===== src/rtl/uart_tx_fifo.sv =====
// Transmit FIFO in front of the Uart transmitter: buffers core byte writes and
// drains them one at a time with a single-cycle start strobe whenever Uart is idle.
module uart_tx_fifo #(
  parameter int unsigned DEPTH        = 16,
  parameter int unsigned PTR_W        = $clog2(DEPTH),
  parameter int unsigned BUSY_TIMEOUT = 4
) (
  input  logic           clk,
  input  logic           rst,
  input  logic           wr_en,
  input  logic [7:0]     wr_data,
  input  logic           clr_overflow,
  input  logic           uart_busy,
  output logic [7:0]     uart_data,
  output logic           uart_write_enable,
  output logic           full,
  output logic           empty,
  output logic [PTR_W:0] count,
  output logic           overflow
);

  localparam int unsigned TMO_W = $clog2(BUSY_TIMEOUT + 1);

  typedef enum logic [1:0] {
    StIdle,
    StIssue,
    StWaitBusy,
    StWaitDone
  } state_e;

  state_e           state_q, state_d;
  logic [7:0]       mem [DEPTH];
  logic [PTR_W-1:0] wr_ptr_q, rd_ptr_q;
  logic [PTR_W:0]   count_q;
  logic [TMO_W-1:0] tmo_q, tmo_d;
  logic [7:0]       data_q;
  logic             ovf_q;
  logic             push, drop, pop;

  always_comb begin
    full      = (count_q == (PTR_W + 1)'(DEPTH));
    empty     = (count_q == '0);
    count     = count_q;
    overflow  = ovf_q;
    uart_data = data_q;
    // Acceptance uses the registered full; a same-cycle pop does not free a slot.
    push      = wr_en && !full;
    drop      = wr_en && full;
  end

  always_comb begin
    state_d           = state_q;
    tmo_d             = tmo_q;
    pop               = 1'b0;
    uart_write_enable = 1'b0;
    unique case (state_q)
      StIdle: begin
        if (!empty && !uart_busy) begin
          pop     = 1'b1;
          state_d = StIssue;
        end
      end
      StIssue: begin
        uart_write_enable = 1'b1;
        tmo_d             = '0;
        state_d           = StWaitBusy;
      end
      StWaitBusy: begin
        if (uart_busy) begin
          state_d = StWaitDone;
        end else begin
          // Uart never acknowledged: give up and treat the byte as sent.
          tmo_d = tmo_q + TMO_W'(1);
          if (tmo_d == TMO_W'(BUSY_TIMEOUT)) begin
            state_d = StIdle;
          end
        end
      end
      StWaitDone: begin
        if (!uart_busy) begin
          state_d = StIdle;
        end
      end
      default: state_d = StIdle;
    endcase
  end

  always_ff @(posedge clk) begin
    if (rst) begin
      state_q  <= StIdle;
      tmo_q    <= '0;
      wr_ptr_q <= '0;
      rd_ptr_q <= '0;
      count_q  <= '0;
      data_q   <= '0;
      ovf_q    <= 1'b0;
    end else begin
      state_q <= state_d;
      tmo_q   <= tmo_d;
      if (push) begin
        wr_ptr_q <= wr_ptr_q + PTR_W'(1);
      end
      if (pop) begin
        rd_ptr_q <= rd_ptr_q + PTR_W'(1);
        data_q   <= mem[rd_ptr_q];
      end
      if (push && !pop) begin
        count_q <= count_q + (PTR_W + 1)'(1);
      end else if (pop && !push) begin
        count_q <= count_q - (PTR_W + 1)'(1);
      end
      if (drop) begin
        ovf_q <= 1'b1;
      end else if (clr_overflow) begin
        ovf_q <= 1'b0;
      end
    end
  end

  always_ff @(posedge clk) begin
    if (push) begin
      mem[wr_ptr_q] <= wr_data;
    end
  end

endmodule


===== config.mk =====
export PLATFORM = ihp-sg13g2
export DESIGN_NAME = uart_tx_fifo
export DESIGN_NICKNAME = d
export VERILOG_FILES = /design/src/rtl/uart_tx_fifo.sv
export SDC_FILE = /design/constraint.sdc
export NUM_CORES = 1
export LEC_CHECK = 0
export BUFFER_PORTS_ARGS = -buffer_cell sg13g2_buf_2
export CAP_MARGIN = 20
export CORE_MARGIN = 20
export CORE_UTILIZATION = 55
export DETAILED_ROUTE_END_ITERATION = 10
export PLACE_DENSITY = 0.86
export SETUP_SLACK_MARGIN = 0.5
export SYNTH_ARGS = -nofsm -noshare
export SYNTH_HDL_FRONTEND = slang
export SYNTH_SLANG_ARGS = --single-unit

===== constraint.sdc =====
create_clock -name clk -period 2.1 [get_ports clk]
set_input_delay 0.42 -clock clk [delete_from_list [all_inputs] [get_ports clk]]
set_output_delay 0.42 -clock clk [all_outputs]
set_load 0.005 [all_outputs]

==> flow_metrics.py, run 1 <==
metrics = {
    "sta": {
        "setup_viol": 0,
        "tightest_slew_ns": 0.529,
        "drv_slew": 0,
        "period_share_pct": 72.6,
        "relSlewSlack_pct": 78.9,
        "tns_ns": 0,
        "hold_violations": 0,
        "post-route-min-period_ns": 1.52,
        "hold_slack_ns": 0.246,
        "drv_fanout": 1,
        "skew_ns": 0.0114,
        "rsz0062_at_grt": "true",
        "fmax_ghz": 0.656,
    },
    "die": {
        "initial_core_util_pct": 56.2,
        "dieArea_mm2": 0.0393,
        "core_mm2": 0.0245,
        "die_h_um": 198,
        "placementRows": 41,
        "tapCellCount": 0,
        "die_w_um": 198,
        "pin_count": 30,
    },
    "global_route": {
        "antenna_found_initial": 0,
        "grt_first_pass_wirelength_um": 37300,
        "grt_max_degree": 17,
        "grtUsageTotal_pct": 8.36,
        "grt_remaining_overflow": 0,
        "grt_pass1_vias": 5186,
    },
    "finish": {
        "area_growth_pct": 18.8,
        "nFillCells": 1004,
        "layout_common_cells": "dfrbpq_1, tiehi, mux2_1",
        "n_antenna_cell": 0,
        "finalNetCount": 805,
        "drive_gt1_share_pct": 12.5,
    },
    "synth": {
        "yosys_warnings": 1,
        "synthTopCellsByArea": "dfrbpq_1, mux2_1, mux4_1",
        "ys_ff_latch": 155,
        "synth_top_cell_area_share_pct": 55.2,
        "seq_area_frac_synth_pct": 55.2,
        "syn-cell-area_mm2": 0.0138,
        "synth_cell_types": 32,
        "synth_ff_type": "dfrbpq_1",
        "avgSynthCellArea_um2": 24.3,
        "yosysTopAreaCell": "dfrbpq_1",
        "synth_cells": 565,
    },
    "power": {
        "peakVddDrop_v": 0.00578,
        "power_density_mw_per_mm2": 545,
        "p_leak_nw": 641,
    },
    "clocking": {
        "cts_root_buf": "buf_8",
        "cts_tree": "built",
        "clk_latency_ns": 0.37,
        "numClockSinks": 155,
        "postCtsHoldBufs": 0,
        "cts_made_buffers": 49,
        "htree_num_levels": 5,
        "cts.path.max_buffers": 3,
        "clk_pin_slew_ns": 0.02,
    },
    "setup_path": {
        "r2r_setup_slack_ns": 0.59,
        "worstSetupStartpointType": "register",
        "cp_cell_sequence": "buf_4, or4_1, nor2_1, buf_2",
        "r2r_cells": 7,
        "cp_max_fo": 6,
        "cp_top_family": "simple AND/OR/NAND/NOR gates",
        "reg2reg_from": "count[0]",
        "r2r-end": "mem[8][5]",
        "crit_path_end_kind": "output port",
        "cpPeakStageDelay_ns": 0.23,
        "timing_worst_setup_path_type": "reg2out",
        "cp.required_ns": 1.68,
        "critical_path_buf_inv_count": 2,
        "cpMaxStageDelayCell": "or4_1",
        "arrival_ns": 1.10,
    },
    "drt": {
        "vias": 4991,
        "wl_per_cell_um": 30.4,
        "drt_first_pass_iters": 4,
        "drtAntennaViolNets": 0,
        "wl_um": 24200,
        "drc": 0,
        "drt_iter0_markers": 260,
        "vias_per_cell": 6.28,
    },
    "worst_hold_path": {
        "min_from": "rst",
        "min_to": "count[4]",
        "holdPathStages": 2,
        "worstHoldPathType": "in2reg",
    },
    "status": {
        "violations": "max-fanout violations",
        "status": "complete, but fails checks",
    },
    "placement": {
        "io_buffers": 29,
        "dp_hpwl_um": 15900,
        "gp_congestion": 0.487,
    },
    "run": {
        "maxCapViolCount": 0,
    },
}
## state kept, by name, indices dropped and copies added (netlist names)
name	cells
count	5
mem	128
overflow	1
rd_ptr_q	4
state_q	2
tmo_q	3
uart_data	8
wr_ptr_q	4
## how the worst max path moves through the flow
| stage | start | to | cells past startpoint |
|---|---|---|---|
| floorplan | uart_busy | count[0] | 6 |
| global placement | wr_en | mem[7][6] | 4 |
| detailed placement | count[0] | mem[7][7] | 5 |
| CTS | count[0] | mem[1][6] | 7 |
| global route | count[0] | mem[8][6] | 7 |
| finish | count[0] | full | 4 |
## cells in the mapped netlist (11+ instances only)
cell type and number:
a21oi_1 21, a22oi_1 17, buf_1 31, buf_4 15, buf_8 13, dfrbpq_1 155
inv_1 12, mux2_1 133, mux4_1 32, nand2_1 16, nand3_1 19, nor2_1 18
nor2b_1 11, o21ai_1 13
## layout make-up
cell class,count,area [um^2],area share [%]
inverter,12,65.3,0.400
multi-input combinational,330,5270,32.2
tie,155,1120,6.88
clock inverter,5,27.2,0.166
sequential,155,7590,46.4
clock buffer,49,1500,9.20
timing repair buffer,89,764,4.67
## power breakdown
group          internal, mW  switching (mW)  total, mW
clock                  2.26            1.00       3.27
sequential             4.44           0.160       4.60
combinational         0.536           0.505       1.04
total                  7.24            1.67       8.91
## what timing repair did
item	in CTS	in global routing
setup buffers	6	2
pin swaps	3	2
endpoints found under the setup margin	60	71
gates resized for setup	6	6
## through the flow
| step | cell area, um^2 | power (mW) | setup slack (ns) | std cells | utilization (%) |
|---|---|---|---|---|---|
| 2_1_floorplan | 14900 | 5.40 | 0.823 | 719 | - |
| 3_3_place_gp | 14700 | 5.55 | 0.493 | 733 | 60.0 |
| 3_5_place_dp | 14700 | 5.60 | 0.359 | 733 | 60.0 |
| 4_1_cts | 16300 | 8.90 | 0.507 | 793 | 66.7 |
| 5_1_grt | 16300 | 9.18 | 0.479 | 795 | 66.8 |
| 6_report | 16300 | 8.91 | 0.575 | 795 | 66.8 |
## cells by family after synthesis
family / count (synthesis) / share of synthesized area [%]
other: 1 / 0.0528
multiplexers: 165 / 26.4
AND/OR/NAND/NOR: 101 / 7.04
buffers and inverters: 79 / 6.45
XOR/XNOR: 3 / 0.317
AO/OA/AOI/OAI: 61 / 4.53
flip-flops: 155 / 55.2
## metal layers
metal / share of wire (%) / vias to the layer above / global-route usage, % / routed length, um
Metal1: - / 2507 / - / -
Metal2: 55 / 2348 / 22.2 / 13400
Metal3: 41 / 134 / 12.3 / 9890
Metal4: 3.6 / 2 / 0.171 / 879
Metal5: 0.012 / - / 0 / 3
No activity file was read; power rests on OpenSTA's default activity.
==> run 2: changes to the inputs <==
--- a/config.mk
+++ b/config.mk
@@ -5,12 +5,13 @@
 export SDC_FILE = /design/constraint.sdc
 export NUM_CORES = 1
 export LEC_CHECK = 0
+export ABC_AREA = 1
 export BUFFER_PORTS_ARGS = -buffer_cell sg13g2_buf_2
 export CAP_MARGIN = 20
 export CORE_MARGIN = 20
 export CORE_UTILIZATION = 55
 export DETAILED_ROUTE_END_ITERATION = 10
-export PLACE_DENSITY = 0.86
+export PLACE_DENSITY = 0.89
 export SETUP_SLACK_MARGIN = 0.5
 export SYNTH_ARGS = -nofsm -noshare
 export SYNTH_HDL_FRONTEND = slang
==> constraint.sdc (replaced) <==
create_clock -name clk -period 1.3 [get_ports clk]
set_input_delay 0.26 -clock clk [delete_from_list [all_inputs] [get_ports clk]]
set_output_delay 0.26 -clock clk [all_outputs]
set_load 0.005 [all_outputs]
==> run 2 against run 1 <==
The run ends with max-fanout violations, negative setup slack unresolved. Global-route usage up 6.1 points. Die area down 2.2%. Sequential power increased by 64%. Clock-buffer cell count did not move. Cell area grew 19%. Non-clock buffer count grew 144. Register-to-register slack got worse by 0.92 ns. Critical path type is now reg2reg.
==> flow_metrics.py, run 2 <==
metrics = {
    "status": {
        "status": "complete, but fails checks",
        "violations": "max-fanout violations, negative setup slack",
    },
    "power": {
        "peakVddDrop_v": 0.0155,
        "combPwrFrac_pct": 24.8,
        "p_seq_share_pct": 43.0,
        "power_frac_clock_pct": 32.2,
        "swShare_pct": 27.2,
        "p_leak_nw": 504,
        "netSwitchingPower_mw": 4.76,
        "p_int_mw": 12.7,
        "power_density_mw_per_mm2": 902,
    },
    "global_route": {
        "grtUsageTotal_pct": 14.5,
        "grt_pass1_vias": 8023,
        "grt_remaining_overflow": 0,
        "antenna_found_initial": 0,
        "grt_first_pass_wirelength_um": 61900,
        "grt_max_degree": 17,
    },
    "drt": {
        "wl_per_cell_um": 45.4,
        "drt-metal2-wl_um": 20900,
        "drt_iter0_markers": 1715,
        "drt_first_pass_iters": 5,
        "drc": 0,
        "vias": 9458,
        "vias_per_cell": 7.83,
        "drtAntennaViolNets": 0,
        "metal3WireLength_um": 20100,
        "wl_um": 54900,
        "wl_metal4_um": 13300,
    },
    "finish": {
        "largest_reg_flops": 128,
        "largest_register": "mem",
        "multiInputGateArea_mm2": 0.00539,
        "layout_common_cells": "o21ai_1, tiehi, dfrbpq_1",
        "n_antenna_cell": 0,
        "drive_gt1_share_pct": 29.0,
        "finalNetCount": 1218,
        "area_growth_pct": 45.0,
        "layout_commonest_cell": "o21ai_1",
        "design_area_mm2": 0.0194,
        "nFillCells": 549,
        "fin_util_pct": 82.5,
        "final-seq-area_mm2": 0.00762,
    },
    "setup_path": {
        "cp_cell_sequence": "nor2_2, buf_2, buf_8, a22oi_1, a21oi_1, o21ai_1, o21ai_1, nor2_1, nor2_1",
        "arrival_ns": 1.89,
        "endpoint": "uart_data[5]",
        "timing_worst_setup_path_type": "reg2reg",
        "worstSetupStartpointType": "register",
        "critical_path_buf_inv_count": 2,
        "cp.required_ns": 1.56,
        "cp_max_fo": 7,
        "cpMaxStageDelayCell": "dfrbpq_2",
        "r2r_setup_slack_ns": -0.33,
        "critical_path_depth": 9,
        "reg2reg_from": "rd_ptr_q[0]",
        "r2r-end": "uart_data[5]",
        "cpPeakStageDelay_ns": 0.27,
        "r2r_cells": 9,
        "cp_top_family": "compound AO/OA/AOI/OAI gates",
        "crit_path_end_kind": "register",
        "critPathLaunch": "rd_ptr_q[0]",
    },
    "placement": {
        "io_buffers": 29,
        "gp_congestion": 0.490,
        "dp_hpwl_um": 19700,
        "dpl_cell_area_mm2": 0.0153,
        "place_ws_ns": -0.0324,
    },
    "synth": {
        "ys_top_cells_by_count": "o21ai_1, dfrbpq_1, nand2_1",
        "synth_top_cell_area_share_pct": 56.8,
        "synth_cell_types": 29,
        "seq_area_frac_synth_pct": 56.8,
        "avgSynthCellArea_um2": 16.4,
        "ys_ff_latch": 155,
        "synth_ff_type": "dfrbpq_1",
        "synth.most_common_cell": "o21ai_1",
        "synthTopCellsByArea": "dfrbpq_1, o21ai_1, nand2_1",
        "syn-cell-area_mm2": 0.0134,
        "yosysTopAreaCell": "dfrbpq_1",
        "yosys_warnings": 1,
        "synth_cells": 817,
    },
    "sta": {
        "post-route-min-period_ns": 1.63,
        "tightest_slew_ns": 0.355,
        "relSlewSlack_pct": 85.8,
        "setup_slack_ns": -0.334,
        "hold_slack_ns": 0.0542,
        "hold_violations": 0,
        "fmax_ghz": 0.612,
        "drv_slew": 0,
        "setup_viol": 141,
        "period_share_pct": 126,
        "skew_ns": 0.0163,
        "drv_fanout": 1,
        "rsz0062_at_grt": "true",
        "tns_ns": -12.47,
    },
    "run": {
        "maxCapViolCount": 0,
    },
    "worst_hold_path": {
        "worstHoldPathType": "in2reg",
    },
    "clocking": {
        "cts_root_buf": "buf_8",
        "clk_latency_ns": 0.39,
        "cts.path.max_buffers": 3,
        "numClockSinks": 155,
        "postCtsHoldBufs": 0,
        "htree_num_levels": 5,
        "clk_pin_slew_ns": 0.03,
        "cts_made_buffers": 49,
        "cts_tree": "built",
    },
    "die": {
        "placementRows": 40,
        "core_mm2": 0.0235,
        "tapCellCount": 0,
        "dieArea_mm2": 0.0384,
        "initial_core_util_pct": 56.9,
        "die_h_um": 196,
        "die_w_um": 196,
        "pin_count": 30,
    },
}
==> run 2: changes by cell type after synthesis, moves of 27 or more <==
cell,change
mux4_1,-32
mux2_1,-133
a21oi_1,+34
inv_1,+29
nand2b_1,+29
nand2_1,+135
nand3_1,+27
o21ai_1,+149
==> run 2: worst min-delay path by stage <==
stage | start | endpoint | depth (start not counted)
floorplan | mem[12][5] | mem[12][5] | 2
global placement | mem[9][6] | mem[9][6] | 2
detailed placement | mem[8][3] | mem[8][3] | 2
CTS | rst | state_q[1] | 2
global route | rst | state_q[1] | 2
finish | rst | state_q[1] | 2
==> run 2: final cells by class <==
cell class | count | share of cell area [%]
multi-input combinational | 568 | 27.8
clock buffer | 49 | 7.76
clock inverter | 5 | 0.140
inverter | 43 | 1.68
timing repair buffer | 233 | 17.5
sequential | 155 | 39.3
tie | 155 | 5.80
==> run 2: per-layer routing <==
metal	part of all wire (%)	global-route usage [%]
Metal2	38	36.5
Metal3	37	18.6
Metal4	24	5.53
Metal5	0.89	0
==> run 2: logic make-up (layout without fill, tap and decap cells) <==
| logic type | count (synthesis) | after routing | share of synthesized area, % |
|---|---|---|---|
| compound gates | 243 | 243 | 17.1 |
| other cells | 1 | 155 | 0.0543 |
| buf+inv | 93 | 330 | 5.89 |
| flops | 155 | 155 | 56.8 |
| xor+xnor | 5 | 5 | 0.543 |
| simple gates | 320 | 320 | 19.6 |
==> run 2: power groups by stage <==
stage / logic [mW] / registers, mW / clock network [mW]
floorplan: 1.58 / 7.37 / 0
global placement: 2.05 / 7.42 / 0
detailed placement: 2.12 / 7.43 / 0
CTS: 2.78 / 7.41 / 5.28
global route: 4.43 / 7.54 / 5.75
finish: 4.34 / 7.53 / 5.63
==> run 2: per-stage QoR <==
step	total power, mW	instances
floorplan	8.94	971
global placement	9.47	1055
detailed placement	9.56	1055
CTS	15.5	1162
global route	17.7	1208
finish	17.5	1208
==> run 2: timing repair <==
action,in CTS,in global routing
setup buffers,53,46
pin swaps,51,45
setup endpoints to repair,171,172
resized for setup,183,98
==> run 3: changes to the inputs <==
--- a/config.mk
+++ b/config.mk
@@ -8,10 +8,12 @@
 export ABC_AREA = 1
 export BUFFER_PORTS_ARGS = -buffer_cell sg13g2_buf_2
 export CAP_MARGIN = 20
+export CELL_PAD_IN_SITES_DETAIL_PLACEMENT = 1
+export CELL_PAD_IN_SITES_GLOBAL_PLACEMENT = 1
 export CORE_MARGIN = 20
-export CORE_UTILIZATION = 55
+export CORE_UTILIZATION = 44
 export DETAILED_ROUTE_END_ITERATION = 10
-export PLACE_DENSITY = 0.89
+export PLACE_DENSITY_LB_ADDON = 0.1
 export SETUP_SLACK_MARGIN = 0.5
 export SYNTH_ARGS = -nofsm -noshare
 export SYNTH_HDL_FRONTEND = slang
==> run 3 against run 2 <==
The flow still finishes with violations (max-fanout violations, negative setup slack). Total power shrank 8.4%. Global-route usage shrank 4.3 points. Die area rose by 20%. Core utilization is 18 points lower. First-iteration DRC count decreased by 83%. Sequential share of layout area is 0.76 points higher. Register-to-register slack improved by 0.29 ns. Flip-flop and latch count is the same. Clock-buffer cell count is the same.
==> flow_metrics.py, run 3 (synthesis gave the netlist of run 2 again) <==
metrics = {
    "setup_path": {
        "worstSetupStartpointType": "register",
        "cp_top_family": "simple AND/OR/NAND/NOR gates",
        "crit_path_end_kind": "register",
        "arrival_ns": 1.57,
        "critPathMostFrequentCell": "nand2_2",
        "cp.required_ns": 1.53,
        "cp_max_fo": 6,
        "cpMaxStageDelayCell": "dfrbpq_2",
        "critical_path_buf_inv_count": 2,
        "cp_cell_sequence": "nor2_2, nand2_2, nor2b_2, nor2b_2, nand2_2, nor2_1, buf_2, nand2_2, buf_4, o21ai_1",
        "timing_worst_setup_path_type": "reg2reg",
        "cpPeakStageDelay_ns": 0.19,
    },
    "sta": {
        "tightest_slew_ns": 0.335,
        "rsz0062_at_grt": "true",
        "drv_fanout": 1,
        "skew_ns": 0.00592,
        "tns_ns": -0.399,
        "setup_slack_ns": -0.0407,
        "hold_violations": 0,
        "relSlewSlack_pct": 86.6,
        "setup_viol": 23,
        "post-route-min-period_ns": 1.34,
        "hold_slack_ns": 0.0503,
        "period_share_pct": 103,
        "fmax_ghz": 0.746,
        "drv_slew": 0,
    },
    "finish": {
        "largest_register": "mem",
        "fin_cells": 1188,
        "largest_reg_flops": 128,
        "finalNetCount": 1198,
        "layout_common_cells": "o21ai_1, tiehi, dfrbpq_1",
        "design_area_mm2": 0.0190,
        "n_antenna_cell": 0,
        "drive_gt1_share_pct": 29.1,
        "nFillCells": 1845,
        "layout_commonest_cell": "o21ai_1",
        "area_growth_pct": 42.3,
    },
    "die": {
        "pin_count": 30,
        "core_mm2": 0.0296,
        "die_h_um": 214,
        "dieArea_mm2": 0.0459,
        "initial_core_util_pct": 45.2,
        "placementRows": 45,
        "tapCellCount": 0,
        "die_w_um": 214,
    },
    "clocking": {
        "clk_pin_slew_ns": 0.03,
        "cts_tree": "built",
        "postCtsHoldBufs": 0,
        "cts_root_buf": "buf_8",
        "numClockSinks": 155,
        "cts_made_buffers": 49,
        "htree_num_levels": 5,
        "clk_latency_ns": 0.37,
        "cts.path.max_buffers": 3,
    },
    "global_route": {
        "grtUsagemetal2_pct": 26.4,
        "grt_use_metal4_pct": 0.457,
        "grt_pass1_vias": 7282,
        "grt_first_pass_wirelength_um": 52800,
        "grtUsageTotal_pct": 10.2,
        "grt_util_metal3_pct": 15.1,
        "antenna_found_initial": 0,
        "busiest_layer": "Metal2",
        "grt_max_degree": 17,
        "grt_remaining_overflow": 0,
    },
    "power": {
        "power_mw": 16.0,
        "peakVddDrop_v": 0.0144,
        "power_density_mw_per_mm2": 843,
        "p_leak_nw": 684,
    },
    "drt": {
        "vias_per_cell": 5.82,
        "drtAntennaViolNets": 0,
        "wl_metal4_um": 1600,
        "wl_um": 35800,
        "drt_first_pass_iters": 4,
        "drt-metal2-wl_um": 19700,
        "drc": 0,
        "metal3WireLength_um": 14400,
        "wl_per_cell_um": 30.1,
        "vias": 6919,
        "drt_iter0_markers": 287,
    },
    "worst_hold_path": {
        "worstHoldPathType": "in2reg",
    },
    "status": {
        "status": "complete, but fails checks",
        "violations": "max-fanout violations, negative setup slack",
    },
    "placement": {
        "dp.cells": 1060,
        "io_buffers": 29,
        "dpl_cell_area_mm2": 0.0154,
        "gp_congestion": 0.459,
        "dp_hpwl_um": 24300,
    },
    "run": {
        "maxCapViolCount": 0,
    },
}
-- run 3: cell count changes in the layout (fill, tap and decap cells not counted), moves of 4 or more --
| cell | previous run | this run |
|---|---|---|
| buf_4 | 12 | 8 |
| buf_2 | 57 | 64 |
| nand2_1 | 112 | 104 |
| buf_8 | 107 | 95 |
| buf_1 | 82 | 71 |
| nand2_2 | 56 | 64 |
-- run 3: where the power goes --
part / switching, mW / internal [mW]
Clock: 1.68 / 3.66
Combinational: 1.67 / 1.55
Sequential: 0.284 / 7.19
Total: 3.64 / 12.4
-- run 3: cell type report --
| class | count | area [um^2] | area share (%) |
|---|---|---|---|
| clock buffers | 49 | 1500 | 7.91 |
| tie cells | 155 | 1120 | 5.91 |
| clock inverters | 5 | 27.2 | 0.143 |
| flip-flops and latches | 155 | 7620 | 40.1 |
| repair buffers | 213 | 3040 | 16.0 |
| multi-input cells | 568 | 5410 | 28.4 |
| inverters | 43 | 301 | 1.58 |
-- run 3: final timing paths --
kind             start   endpoint  slack (ns)  cells past startpoint
max           count[1]  mem[5][3]       -0.04                     10
min reg2reg  mem[0][6]  mem[0][6]        0.28                      2
min                rst   overflow        0.05                      2
max reg2reg   count[1]  mem[5][3]       -0.04                     10
-- run 3: worst register-to-register path, delay by kind of cell (launching register included) --
family / cells / stage delay (ns)
simple gates: 7 / 0.63
buf+inv: 2 / 0.28
flops: 1 / 0.19
compound gates: 1 / 0.11
-- run 3: metal layers --
layer	vias to the layer above	part of all wire (%)
Metal1	3467	-
Metal2	3271	55
Metal3	179	40
Metal4	2	4.5
Metal5	-	0.15
-- run 3: what timing repair did --
item                       4_1_cts  5_1_grt
resized for setup              174       81
pin swaps                       37       37
setup buffers                   55       19
setup endpoints to repair      171      172
-- run 3: metrics by stage --
stage               setup WS (ns)  util, %
floorplan                  0.0721        -
global placement           0.0231     52.1
detailed placement        -0.0598     52.1
CTS                        0.0656     62.0
global route               -0.110     64.4
finish                    -0.0407     64.4
